## src/rtl/uart_pkg.sv

```systemverilog
// Shared types and constants for the UART transmit path.
package uart_pkg;

  localparam int UART_DATA_BITS = 8;

  typedef enum logic [1:0] {
    TX_IDLE,
    TX_START,
    TX_DATA,
    TX_STOP
  } tx_state_t;

endpackage

```

## src/rtl/sync_fifo.sv

```systemverilog
// Single-clock FIFO with registered pointers, level and full/empty flags.
// A push into a full FIFO is accepted when a pop happens on the same edge.
module sync_fifo #(
  parameter int WIDTH = 8,
  parameter int DEPTH = 4
) (
  input  logic             clk,
  input  logic             reset,
  input  logic             push,
  input  logic             pop,
  input  logic [WIDTH-1:0] wdata,
  output logic [WIDTH-1:0] rdata,
  output logic [DEPTH:0]   level,
  output logic             full,
  output logic             empty
);

  localparam int ENTRIES = 2 ** DEPTH;

  logic [WIDTH-1:0] r_mem [ENTRIES];
  logic [DEPTH-1:0] r_wr_ptr;
  logic [DEPTH-1:0] r_rd_ptr;
  logic [DEPTH:0]   r_level;
  logic             r_full;
  logic             r_empty;

  logic             w_do_push;
  logic             w_do_pop;
  logic [DEPTH:0]   w_level_nxt;

  assign w_do_pop  = pop && !r_empty;
  assign w_do_push = push && (!r_full || w_do_pop);

  // NOTE: assign a default before any branch so always_comb never infers a latch.
  always_comb begin
    w_level_nxt = r_level;
    if (w_do_push && !w_do_pop) begin
      w_level_nxt = r_level + (DEPTH+1)'(1);
    end else if (!w_do_push && w_do_pop) begin
      w_level_nxt = r_level - (DEPTH+1)'(1);
    end
  end

  // NOTE: sequential state uses <= so every flop samples values from before the edge.
  always_ff @(posedge clk) begin
    if (reset) begin
      r_wr_ptr <= '0;
      r_rd_ptr <= '0;
      r_level  <= '0;
      r_full   <= 1'b0;
      r_empty  <= 1'b1;
    end else begin
      if (w_do_push) r_wr_ptr <= r_wr_ptr + DEPTH'(1);
      if (w_do_pop)  r_rd_ptr <= r_rd_ptr + DEPTH'(1);
      r_level <= w_level_nxt;
      r_full  <= (w_level_nxt == (DEPTH+1)'(ENTRIES));
      r_empty <= (w_level_nxt == '0);
    end
  end

  // NOTE: storage is not reset; pointers and level alone decide what is valid.
  always_ff @(posedge clk) begin
    if (w_do_push) r_mem[r_wr_ptr] <= wdata;
  end

  assign rdata = r_mem[r_rd_ptr];
  assign level = r_level;
  assign full  = r_full;
  assign empty = r_empty;

endmodule

```

## src/rtl/uart_tx_fifo.sv

```systemverilog
// Buffered 8N1 UART transmitter on the core's store port. Bytes written
// while the buffer is full are dropped and latched into a sticky overflow flag.
module uart_tx_fifo
  import uart_pkg::*;
#(
  parameter int CLKS_PER_BIT = 868,
  parameter int FIFO_DEPTH   = 4
) (
  input  logic                clk,
  input  logic                reset,
  input  logic [31:0]         uart_dout,
  input  logic                uart_we,
  input  logic                clear_overflow,
  output logic                txd,
  output logic                busy,
  output logic [FIFO_DEPTH:0] fifo_level,
  output logic                overflow
);

  localparam int BCNT_W   = $clog2(CLKS_PER_BIT);
  localparam int BITCNT_W = $clog2(UART_DATA_BITS);

  tx_state_t                 r_state;
  logic [BCNT_W-1:0]         r_bcnt;
  logic [BITCNT_W-1:0]       r_bitcnt;
  logic [UART_DATA_BITS-1:0] r_shreg;
  logic                      r_txd;
  logic                      r_overflow;

  tx_state_t                 w_state_nxt;
  logic [BCNT_W-1:0]         w_bcnt_nxt;
  logic [BITCNT_W-1:0]       w_bitcnt_nxt;
  logic [UART_DATA_BITS-1:0] w_shreg_nxt;
  logic                      w_txd_nxt;
  logic                      w_pop;
  logic                      w_bit_end;
  logic                      w_full;
  logic                      w_empty;
  logic                      w_drop;
  logic [UART_DATA_BITS-1:0] w_rdata;
  logic                      w_unused_dout;

  assign w_unused_dout = ^uart_dout[31:UART_DATA_BITS];

  sync_fifo #(
    .WIDTH (UART_DATA_BITS),
    .DEPTH (FIFO_DEPTH)
  ) u_fifo (
    .clk   (clk),
    .reset (reset),
    .push  (uart_we),
    .pop   (w_pop),
    .wdata (uart_dout[UART_DATA_BITS-1:0]),
    .rdata (w_rdata),
    .level (fifo_level),
    .full  (w_full),
    .empty (w_empty)
  );

  assign w_bit_end = (r_bcnt == BCNT_W'(CLKS_PER_BIT - 1));

  always_comb begin
    w_state_nxt  = r_state;
    w_bcnt_nxt   = r_bcnt + BCNT_W'(1);
    w_bitcnt_nxt = r_bitcnt;
    w_shreg_nxt  = r_shreg;
    w_txd_nxt    = r_txd;
    w_pop        = 1'b0;
    case (r_state)
      TX_IDLE: begin
        w_bcnt_nxt = '0;
        w_txd_nxt  = 1'b1;
        if (!w_empty) begin
          w_pop       = 1'b1;
          w_shreg_nxt = w_rdata;
          w_txd_nxt   = 1'b0;
          w_state_nxt = TX_START;
        end
      end
      TX_START: begin
        if (w_bit_end) begin
          w_bcnt_nxt   = '0;
          w_bitcnt_nxt = '0;
          w_txd_nxt    = r_shreg[0];
          w_state_nxt  = TX_DATA;
        end
      end
      TX_DATA: begin
        if (w_bit_end) begin
          w_bcnt_nxt = '0;
          if (r_bitcnt == BITCNT_W'(UART_DATA_BITS - 1)) begin
            w_txd_nxt   = 1'b1;
            w_state_nxt = TX_STOP;
          end else begin
            // Next data bit goes straight into the txd flop, so it is r_shreg[1] pre-shift.
            w_shreg_nxt  = r_shreg >> 1;
            w_txd_nxt    = r_shreg[1];
            w_bitcnt_nxt = r_bitcnt + BITCNT_W'(1);
          end
        end
      end
      TX_STOP: begin
        if (w_bit_end) begin
          w_bcnt_nxt  = '0;
          w_state_nxt = TX_IDLE;
        end
      end
      default: begin
        w_bcnt_nxt  = '0;
        w_txd_nxt   = 1'b1;
        w_state_nxt = TX_IDLE;
      end
    endcase
  end

  always_ff @(posedge clk) begin
    if (reset) begin
      r_state  <= TX_IDLE;
      r_bcnt   <= '0;
      r_bitcnt <= '0;
      r_shreg  <= '0;
      r_txd    <= 1'b1;
    end else begin
      r_state  <= w_state_nxt;
      r_bcnt   <= w_bcnt_nxt;
      r_bitcnt <= w_bitcnt_nxt;
      r_shreg  <= w_shreg_nxt;
      r_txd    <= w_txd_nxt;
    end
  end

  assign w_drop = uart_we && w_full && !w_pop;

  // A drop on the same edge as a clear keeps the flag set.
  always_ff @(posedge clk) begin
    if (reset) begin
      r_overflow <= 1'b0;
    end else if (w_drop) begin
      r_overflow <= 1'b1;
    end else if (clear_overflow) begin
      r_overflow <= 1'b0;
    end
  end

  assign txd      = r_txd;
  assign overflow = r_overflow;
  assign busy     = (r_state != TX_IDLE) || !w_empty;

endmodule

```

## config.mk

```make
export PLATFORM = asap7
export DESIGN_NAME = uart_tx_fifo
export DESIGN_NICKNAME = d
export VERILOG_FILES = /design/src/rtl/uart_pkg.sv /design/src/rtl/sync_fifo.sv /design/src/rtl/uart_tx_fifo.sv
export SDC_FILE = /design/constraint.sdc
export NUM_CORES = 1
export LEC_CHECK = 0
export BUFFER_PORTS_ARGS = -buffer_cell BUFx4_ASAP7_75t_R
export CORE_UTILIZATION = 30
export CORNER = WC
export CTS_CLUSTER_DIAMETER = 10
export DETAILED_ROUTE_END_ITERATION = 7
export GPL_TIMING_DRIVEN = 1
export PLACE_DENSITY_LB_ADDON = 0.15
export SETUP_SLACK_MARGIN = 50.0
export SLEW_MARGIN = 30
export SYNTH_ARGS = -nofsm -noshare
export SYNTH_HDL_FRONTEND = slang
export SYNTH_SLANG_ARGS = --single-unit
```

## constraint.sdc

```tcl
# times in ps, capacitances in fF
create_clock -name clk -period 580 [get_ports clk]
set_clock_uncertainty 15 [all_clocks]
set_input_delay 87 -clock clk [delete_from_list [all_inputs] [get_ports clk]]
set_output_delay 87 -clock clk [all_outputs]
set_load 1 [all_outputs]
```

==> impl_metrics.toml, run 1 <==
[cts]
cts_buffer_depth = 2
clk_latency_ps = 132
cts_tree = "done"
cts-htree-levels = 4
clk_pin_slew_ps = 27
cts.sinks = 172
root_buffer = "BUFx4"
cts-buffers-inserted = 17

[synth]
ys_ff_latch = 172
synth_nets = 989
seq_area_frac_synth = 0.404
syn_avg_cell_area_sq_um = 0.130
yosys.area.top_type = "DFFHQNx1"
ys_types = 37
synth_area_sq_um = 124
synth_area_leaders = "DFFHQNx1, AO21x1, NOR2x1, AND2x2, OA211x2"
synthCells = 953
netlist.area_leader.share = 0.404
ys_warn_count = 1

[power_and_ir_drop]
p_seq_frac = 0.426
pwr-share-comb = 0.295
powerDensity_mw_per_mm2 = 6740
irDropWorstVdd_v = 0.00241
internal_power_w = 0.000612
power_switching_w = 0.000267
swShare = 0.303
p_leak_nw = 1630
pwr-share-clk = 0.279

[floorplanning]
core_sq_um = 411
die_y_um = 22.3
start_util = 0.302
dieArea_sq_um = 499
row_count = 75
die_w_um = 22.3
num_io_pins = 44

[route]
wl_m3_um = 1190
drt_iter0_markers = 158
drt-m2-wl_um = 1290
dr_total_vias = 7752
drc_errors = 0
wl_m4_um = 97
viasPerCell = 7.00
first_pass_iters = 3
wl_um = 2600
wl_per_cell_um = 2.35
ant_nets = 0

[sta]
finalSetupViolCount = 0
worst_slack_ps = 74.5
worstMarginPinSlew_ps = 181
fin_crit_ps = 505
fmax_mhz = 1980
drv_slew = 0
setup-tns-final_ps = 0
fin_crit_sh = 0.871
relSlewSlack = 0.435
rsz0062_at_grt = "false"
finalHoldViolations = 0

[global_route]
grt-ovfl-total = 0
grt_pass1_vias = 7010
track_usage = 0.0640
grt_pass1_wl_um = 3930
grt_start_max_net_pins = 34

[setup_path]
crit_path_cell_trace = "BUFx4f > NAND2x1 > OR2x2 > BUFx4"
rr_worst_depth = 6
cp_num_buf_inv = 2
r2r_slack_ps = 87
max_stage_delay_ps = 101
crit_required_ps = 478
rr_startpoint = "u_fifo.empty"
worst-setup-path-type = "reg -> out"
cp-start-kind = "register"
cp.arrival_ps = 403
rr_endpoint = "u_fifo.r_mem[6][2]"
crit_path_max_fanout = 19
cp_slowest_cell = "DFFHQNx1"
cp_top_family = "buffers and inverters"
end_kind = "primary output"

[min_path]
worstHoldPathCells = 2
whs_endpoint = "u_fifo.r_mem[6][6]"
hold_start = "uart_dout[6]"
holdCritPathClass = "in -> reg"

[placed_design]
place.gp.congestion = 0.550
port-buffer-count = 19
pre_cts_ws_ps = 95.9
dpl.hpwl_um = 1700

[cells_and_area]
area_growth_syn_to_layout_pct = 5.36
diodes = 0
nFillCells = 1902
final_nets = 980
seq_area_sq_um = 50.2
most-common-layout-cells = "AO21x1, DFFHQNx1, NOR2x1"
multi_input_area_sq_um = 62.5
layout-drive-gt1-share = 0.266

[run]
drv_cap = 0

[run_status]
outcome = "finished clean"
## power by group through the flow
| stage | combinational [W] | sequential, W | clock, W |
|---|---|---|---|
| global placement | 0.000261 | 0.000386 | 0 |
| CTS | 0.000262 | 0.000376 | 0.000251 |
| detailed placement | 0.000261 | 0.000385 | 0 |
| finish | 0.000259 | 0.000375 | 0.000246 |
| global route | 0.000274 | 0.000378 | 0.000260 |
| floorplan | 0.000247 | 0.000377 | 0 |
## worst max path at each step
stage / slack [ps] / from / depth (start not counted) / endpoint
CTS: 59 / r_state[1] / 4 / busy
finish: 75 / r_state[0] / 4 / busy
floorplan: 117 / r_bitcnt[0] / 8 / r_shreg[1]
detailed placement: 96 / u_fifo.empty / 6 / u_fifo.r_mem[6][2]
global route: 53 / r_state[0] / 4 / busy
global placement: 97 / u_fifo.empty / 6 / u_fifo.r_mem[6][5]
## per-layer routing
| metal | share of wire | global-route usage |
|---|---|---|
| M7 | 0 | 0 |
| M6 | 0 | 0 |
| M5 | 0.0096 | 0.0121 |
| M4 | 0.037 | 0.0181 |
| M3 | 0.46 | 0.118 |
| M2 | 0.49 | 0.164 |
## cells in the mapped netlist
library cell / count
XOR2x2: 2
AO22x1: 1
AOI211x1: 2
OR3x1: 16
BUFx3: 9
AOI22x1: 7
AND4x1: 9
AND2x2: 69
OR4x1: 9
AOI21x1: 1
BUFx4f: 8
AO221x1: 15
XNOR2x2: 8
INVx2: 1
BUFx6f: 28
OA21x2: 14
AND3x1: 43
OAI21x1: 18
AO21x1: 171
NOR2x1: 143
OR4x2: 1
OA211x2: 48
OR2x2: 8
BUFx12f: 1
NOR3x1: 1
OR5x1: 1
NAND2x2: 1
AOI221x1: 1
NAND3x1: 2
NAND2x1: 40
AO32x1: 1
DFFHQNx1: 172
AO31x2: 1
INVx1: 51
AO211x2: 7
BUFx2: 42
AND3x4: 1
## state kept, by name (all words and copies together), names as in the netlist, named ones only
signal           count
overflow             1
r_bcnt              10
r_bitcnt             3
r_shreg              8
r_state              2
txd                  1
u_fifo.empty         1
u_fifo.full          1
u_fifo.level         5
u_fifo.r_mem       128
u_fifo.r_rd_ptr      4
u_fifo.r_wr_ptr      4
## worst register-to-register path, delay by kind of cell (launching register included)
kind | cells | stage delay, ps
buffers and inverters | 1 | 77
AND/OR/NAND/NOR | 3 | 162
flip-flops | 1 | 127
AO/OA/AOI/OAI | 2 | 103
## kinds of logic (layout without fill, tap and decap cells)
family,Yosys count,after routing,share of synthesized area
and+or+nand+nor,344,344,0.248
AOI/OAI and AO/OA,287,287,0.242
DFF,172,172,0.404
buffers and inverters,140,144,0.0920
xor gates and xnor gates,10,10,0.0129
## repair_timing
item                                    CTS  global route
endpoints found under the setup margin    1             1
setup buffers                             0             4
endpoints found under the hold margin     5            13
hold buffers                              3             1
gates resized for setup                   1             1
## metrics by stage
step	hold WS, ps	utilization	area [sq um]	cells	power, W
2_1_floorplan	63.3	-	124	953	0.000623
3_3_place_gp	74.9	0.301	124	1067	0.000646
3_5_place_dp	73.5	0.301	124	1067	0.000646
4_1_cts	0.252	0.317	130	1102	0.000889
5_1_grt	0.177	0.318	131	1107	0.000913
6_report	9.10	0.318	131	1107	0.000881
## area by class of cell
class / count / area share
multi-input combinational: 641 / 0.478
sequential: 172 / 0.384
timing repair buffer: 60 / 0.0392
tap: 150 / 0.0335
clock buffer: 20 / 0.0322
inverter: 52 / 0.0176
clock inverter: 12 / 0.0155
No activity file was read; power rests on OpenSTA's default activity.
==> run 2: changes to the inputs <==
- CORE_UTILIZATION: 30 -> 33
- PLACE_DENSITY: not set -> 0.51
- PLACE_DENSITY_LB_ADDON: 0.15 -> not set
- SYNTH_HIERARCHICAL: not set -> 1
- SYNTH_MINIMUM_KEEP_SIZE: not set -> 0
==> run 2 against run 1 <==
Die area is 8.9% lower. Clock power is 14% higher. Non-clock buffer count is 9 lower. Total power is 7.7% lower. Critical path depth is 3 higher. Synthesized cell count is 0.84% higher. Worst hold slack better by 1.4 ps. Setup slack worse by 14 ps. Register-to-register slack worse by 26 ps. Cell area is 0.46% lower. Clock-buffer cell count is 3 higher. First-iteration DRC count is 4.4% higher.
==> impl_metrics.toml, run 2 <==
[cells_and_area]
largestRegisters = "u_fifo/r_mem: 128 flops, r_bcnt: 10 flops, r_shreg: 8 flops"
largest_reg_flops = 128
top_register = "u_fifo/r_mem"
diodes = 0
final_nets = 979
area_growth_syn_to_layout_pct = 5.60
layout-drive-gt1-share = 0.340
stdcell_area_sq_um = 130
final_common_cell = "NAND2x1"
most-common-layout-cells = "NAND2x1, DFFHQNx1, INVx1, OA21x2, OA211x2"
fin_util = 0.352

[setup_path]
crit_required_ps = 683
rr_worst_depth = 7
rr_endpoint = "r_shreg[0]"
end_kind = "register"
crit_path_max_fanout = 58
crit_end = "r_shreg[0]"
worst-setup-path-type = "reg -> reg"
r2r_slack_ps = 61
cp.arrival_ps = 622
cp-start-kind = "register"

[sta]
rsz0062_at_grt = "false"
finalHoldViolations = 0
fmax_mhz = 1930
worst_slack_ps = 60.6
fin_crit_ps = 519
drv_slew = 0
finalSetupViolCount = 0
worstMarginPinSlew_ps = 172
relSlewSlack = 0.464
fin_crit_sh = 0.896
setup-tns-final_ps = 0

[placed_design]
port-buffer-count = 19
pre_cts_ws_ps = 66.9
place_area_sq_um = 123
dpl.hpwl_um = 1490
place.gp.congestion = 0.520

[floorplanning]
row_count = 71
dieArea_sq_um = 455
die_y_um = 21.3
num_io_pins = 44
core_sq_um = 370
die_w_um = 21.3
start_util = 0.333

[route]
wl_m3_um = 1090
wl_um = 2370
ant_nets = 0
drc_errors = 0
wl_m4_um = 105
wl_per_cell_um = 2.16
dr_total_vias = 7941
drt-m2-wl_um = 1140
viasPerCell = 7.23
drt_iter0_markers = 165
first_pass_iters = 4

[synth]
ys_ff_latch = 172
ys_async_sr_fraction = 0
synthFlopType = "DFFHQNx1"
ys_types = 39
synth_nets = 997
synthCells = 961
synth_area_leaders = "DFFHQNx1, NAND2x1, OA21x2, OA211x2, AND3x1"
yosysMostFrequentCell = "NAND2x1"
yosys.area.top_type = "DFFHQNx1"
yosys-top-cells-count = "NAND2x1, DFFHQNx1, INVx1, OA21x2, OA211x2"
ys_warn_count = 33
netlist.area_leader.share = 0.407
synth_area_sq_um = 123
syn_avg_cell_area_sq_um = 0.128
seq_area_frac_synth = 0.407

[cts]
cts.sinks = 172
cts-htree-levels = 4
cts_tree = "done"
root_buffer = "BUFx4"
cts_buffer_depth = 2
clk_pin_slew_ps = 26
cts-buffers-inserted = 17
clk_latency_ps = 129

[run]
drv_cap = 0

[min_path]
holdCritPathClass = "in -> reg"

[power_and_ir_drop]
powerDensity_mw_per_mm2 = 6250
irDropWorstVdd_v = 0.00201
p_leak_nw = 1570

[global_route]
grt-ovfl-total = 0
track_usage = 0.0644
grt_pass1_vias = 7102
grt_pass1_wl_um = 3730
grt_start_max_net_pins = 59

[run_status]
outcome = "finished clean"
-- run 2: how the worst min path moves through the flow --
stage                        start                  end  slack (ps)  cells after the start
2_1_floorplan                reset      u_fifo/level[0]          63                      1
3_3_place_gp   u_fifo/r_mem[10][3]  u_fifo/r_mem[10][3]          81                      2
3_5_place_dp   u_fifo/r_mem[10][2]  u_fifo/r_mem[10][2]          82                      2
4_1_cts             clear_overflow             overflow           5                      4
5_1_grt             clear_overflow             overflow           2                      4
6_report            clear_overflow             overflow          11                      4
-- run 2: area by class of cell --
cell class | instances | area (sq um)
fillers | 1741 | 239
multi-input cells | 606 | 60.6
flip-flops and latches | 172 | 50.2
clock buffers | 23 | 5.44
repair buffers | 51 | 4.55
inverters | 95 | 4.18
well taps | 142 | 4.14
clock inverters | 9 | 0.991
-- run 2: report_power, final --
part | switching, W | internal, W | leakage, nW
combinational | 0.0000679 | 0.0000981 | 925
clock | 0.000115 | 0.000166 | 133
sequential | 0.0000287 | 0.000335 | 514
-- run 2: critical path: stages, from the launching register on --
cell	delay, ps
DFFHQNx3	125
BUFx6f	63
OA211x2	82
OA33x2	62
AND2x2	36
NAND2x1	23
OAI21x1	19
OA211x2	50
-- run 2: cells by family (layout without fill, tap and decap cells) --
group	after synthesis	count (layout)	share of synthesized area
flip-flops	172	172	0.407
XOR/XNOR	7	7	0.00911
AND/OR/NAND/NOR	324	324	0.238
buffers and inverters	183	178	0.101
AO/OA/AOI/OAI	275	275	0.244
-- run 2: timing repair --
item | 4_1_cts | 5_1_grt
setup buffers | 0 | 3
endpoints found under the setup margin | 0 | 63
hold buffers | 3 | 0
endpoints found under the hold margin | 3 | 0
gates resized for setup | 0 | 1
-- run 2: stage by stage --
step | hold slack [ps] | total power, W | std cells
floorplan | 63.3 | 0.000529 | 961
global placement | 81.4 | 0.000540 | 1058
detailed placement | 81.6 | 0.000540 | 1060
CTS | 5.33 | 0.000818 | 1095
global route | 1.61 | 0.000838 | 1098
finish | 10.5 | 0.000813 | 1098
-- run 2: routing by layer --
metal,part of all wire,vias up,track usage
M2,0.48,4458,0.165
M6,0,0,0
M4,0.044,30,0.0156
M7,0,-,0
M3,0.46,239,0.120
M5,0.014,0,0.0144
M1,-,3214,-
==> run 3: changes to the inputs <==
==> constraint.sdc (replaced) <==
# times in ps, capacitances in fF
create_clock -name clk -period 580 [get_ports clk]
set_clock_uncertainty 15 [all_clocks]
set_input_delay 0 -clock clk [delete_from_list [all_inputs] [get_ports clk]]
set_output_delay 0 -clock clk [all_outputs]
set_load 1 [all_outputs]
==> run 3 against run 2 <==
First-iteration DRC count up 42%. Critical endpoint is now u_fifo/r_mem[9][5]. Sequential power barely moved. Utilization up 0.74 points. Combinational power rose by 2%. Setup slack worse by 4.8 ps. Global-route usage hardly changed. Non-clock buffer count increased by 37. Via count rose by 1.4%. Maximum frequency is 0.91% lower. Final cell count is 3.4% higher.
==> impl_metrics.toml, run 3 (synthesis results as in run 2) <==
[setup_path]
end_kind = "register"
rr_startpoint = "u_fifo/empty"
crit_start = "u_fifo/empty"
crit_path_max_fanout = 18
cp-start-kind = "register"
r2r_slack_ps = 56
worst-setup-path-type = "reg -> reg"
cp.arrival_ps = 614
crit_required_ps = 670

[route]
wl_um = 2400
drc_errors = 0
dr_total_vias = 8055
wl_per_cell_um = 2.12
wl_m4_um = 93
ant_nets = 0
drt_iter0_markers = 234
viasPerCell = 7.10
drt-m2-wl_um = 1140
first_pass_iters = 3
wl_m3_um = 1130

[min_path]
holdCritPathClass = "in -> reg"
hold_start = "uart_dout[6]"

[cells_and_area]
final_common_cell = "NAND2x1"
largest_reg_flops = 128
final_nets = 1017
multi_input_area_sq_um = 60.7
layout-drive-gt1-share = 0.364
area_growth_syn_to_layout_pct = 7.81
fin_util = 0.359
diodes = 0
top_register = "u_fifo/r_mem"
seq_area_sq_um = 50.2
largestRegisters = "u_fifo/r_mem: 128 flops, r_bcnt: 10 flops, r_shreg: 8 flops"
most-common-layout-cells = "NAND2x1, DFFHQNx1, INVx1, OA21x2, OA211x2"
nFillCells = 1744
fin_cells = 1135

[placed_design]
port-buffer-count = 19
dp_cells = 1060
place.gp.congestion = 0.527
dpl.hpwl_um = 1490

[cts]
cts-buffers-inserted = 17
cts-htree-levels = 4
root_buffer = "BUFx4"
clk_pin_slew_ps = 26
cts_buffer_depth = 2
clk_latency_ps = 130
cts_setup_buffers = 0
cts.sinks = 172
cts_tree = "done"

[floorplanning]
die_y_um = 21.3
die_w_um = 21.3
num_io_pins = 44
dieArea_sq_um = 455
start_util = 0.333
row_count = 71
core_sq_um = 370

[global_route]
grt_pass1_vias = 7242
track_usage = 0.0649
grt_pass1_wl_um = 3780
grt_start_max_net_pins = 51
grt-ovfl-total = 0

[sta]
finalHoldViolations = 0
fmax_mhz = 1910
worstMarginPinSlew_ps = 157
rsz0062_at_grt = "true"
fin_crit_ps = 524
finalSetupViolCount = 0
setup-tns-final_ps = 0
relSlewSlack = 0.508
fin_crit_sh = 0.904
drv_slew = 0

[power_and_ir_drop]
irDropWorstVdd_v = 0.00236
p_leak_nw = 1600
powerDensity_mw_per_mm2 = 6090

[run_status]
outcome = "finished clean"

[run]
drv_cap = 0
[run 3: changes by cell type in the layout (fill, tap and decap cells not counted), sizes merged]
cell	previous run	this run
AOI21	12	13
INV	104	102
BUF	74	111
CKINVDC	0	1
[run 3: report_power, final]
part           switching (W)  internal, W  total (W)
Sequential         0.0000291     0.000335   0.000365
Clock               0.000110     0.000163   0.000273
Combinational      0.0000691     0.000101   0.000171
[run 3: worst max-delay path, stage by stage, from the launching register on]
cell	delay [ps]
DFFHQNx1	112
INVx1	45
NOR2x2	43
AO21x1	55
AND4x1	37
BUFx2	62
NAND2x1	77
OA21x2	52
[run 3: path summary, 6_finish.rpt]
kind,endpoint,depth (start not counted)
min reg2reg,u_fifo/r_mem[10][0],2
max reg2reg,u_fifo/r_mem[9][5],7
min,u_fifo/r_mem[11][6],5
max,u_fifo/r_mem[9][5],7
[run 3: metrics by stage]
step	hold slack (ps)	cell area [sq um]	power (W)	setup WS, ps
after global routing	12.5	133	0.000834	33.9
after CTS	1.03	133	0.000813	56.5
after global placement	25.4	123	0.000540	69.1
after floorplan	-23.7	123	0.000529	64.3
final	19.6	133	0.000809	55.8
after detailed placement	25.1	123	0.000540	65.9
[run 3: layout make-up]
| cell class | count | share of cell area |
|---|---|---|
| Clock buffer | 23 | 0.0409 |
| Clock inverter | 8 | 0.00702 |
| Inverter | 95 | 0.0315 |
| Multi-Input combinational cell | 607 | 0.457 |
| Sequential cell | 172 | 0.378 |
| Tap cell | 142 | 0.0312 |
| Timing Repair Buffer | 88 | 0.0543 |
[run 3: what timing repair did]
item,CTS,global route
hold buffers,42,1
hold endpoints to repair,163,9
gates resized for setup,0,1
endpoints found under the setup margin,0,63
[run 3: metal layers]
layer / track usage / share of wire / vias up
M2: 0.167 / 0.48 / 4516
M4: 0.0145 / 0.039 / 28
M5: 0.0147 / 0.014 / 0
M7: 0 / 0 / -
M6: 0 / 0 / 0
M1: - / - / 3291
M3: 0.121 / 0.47 / 220
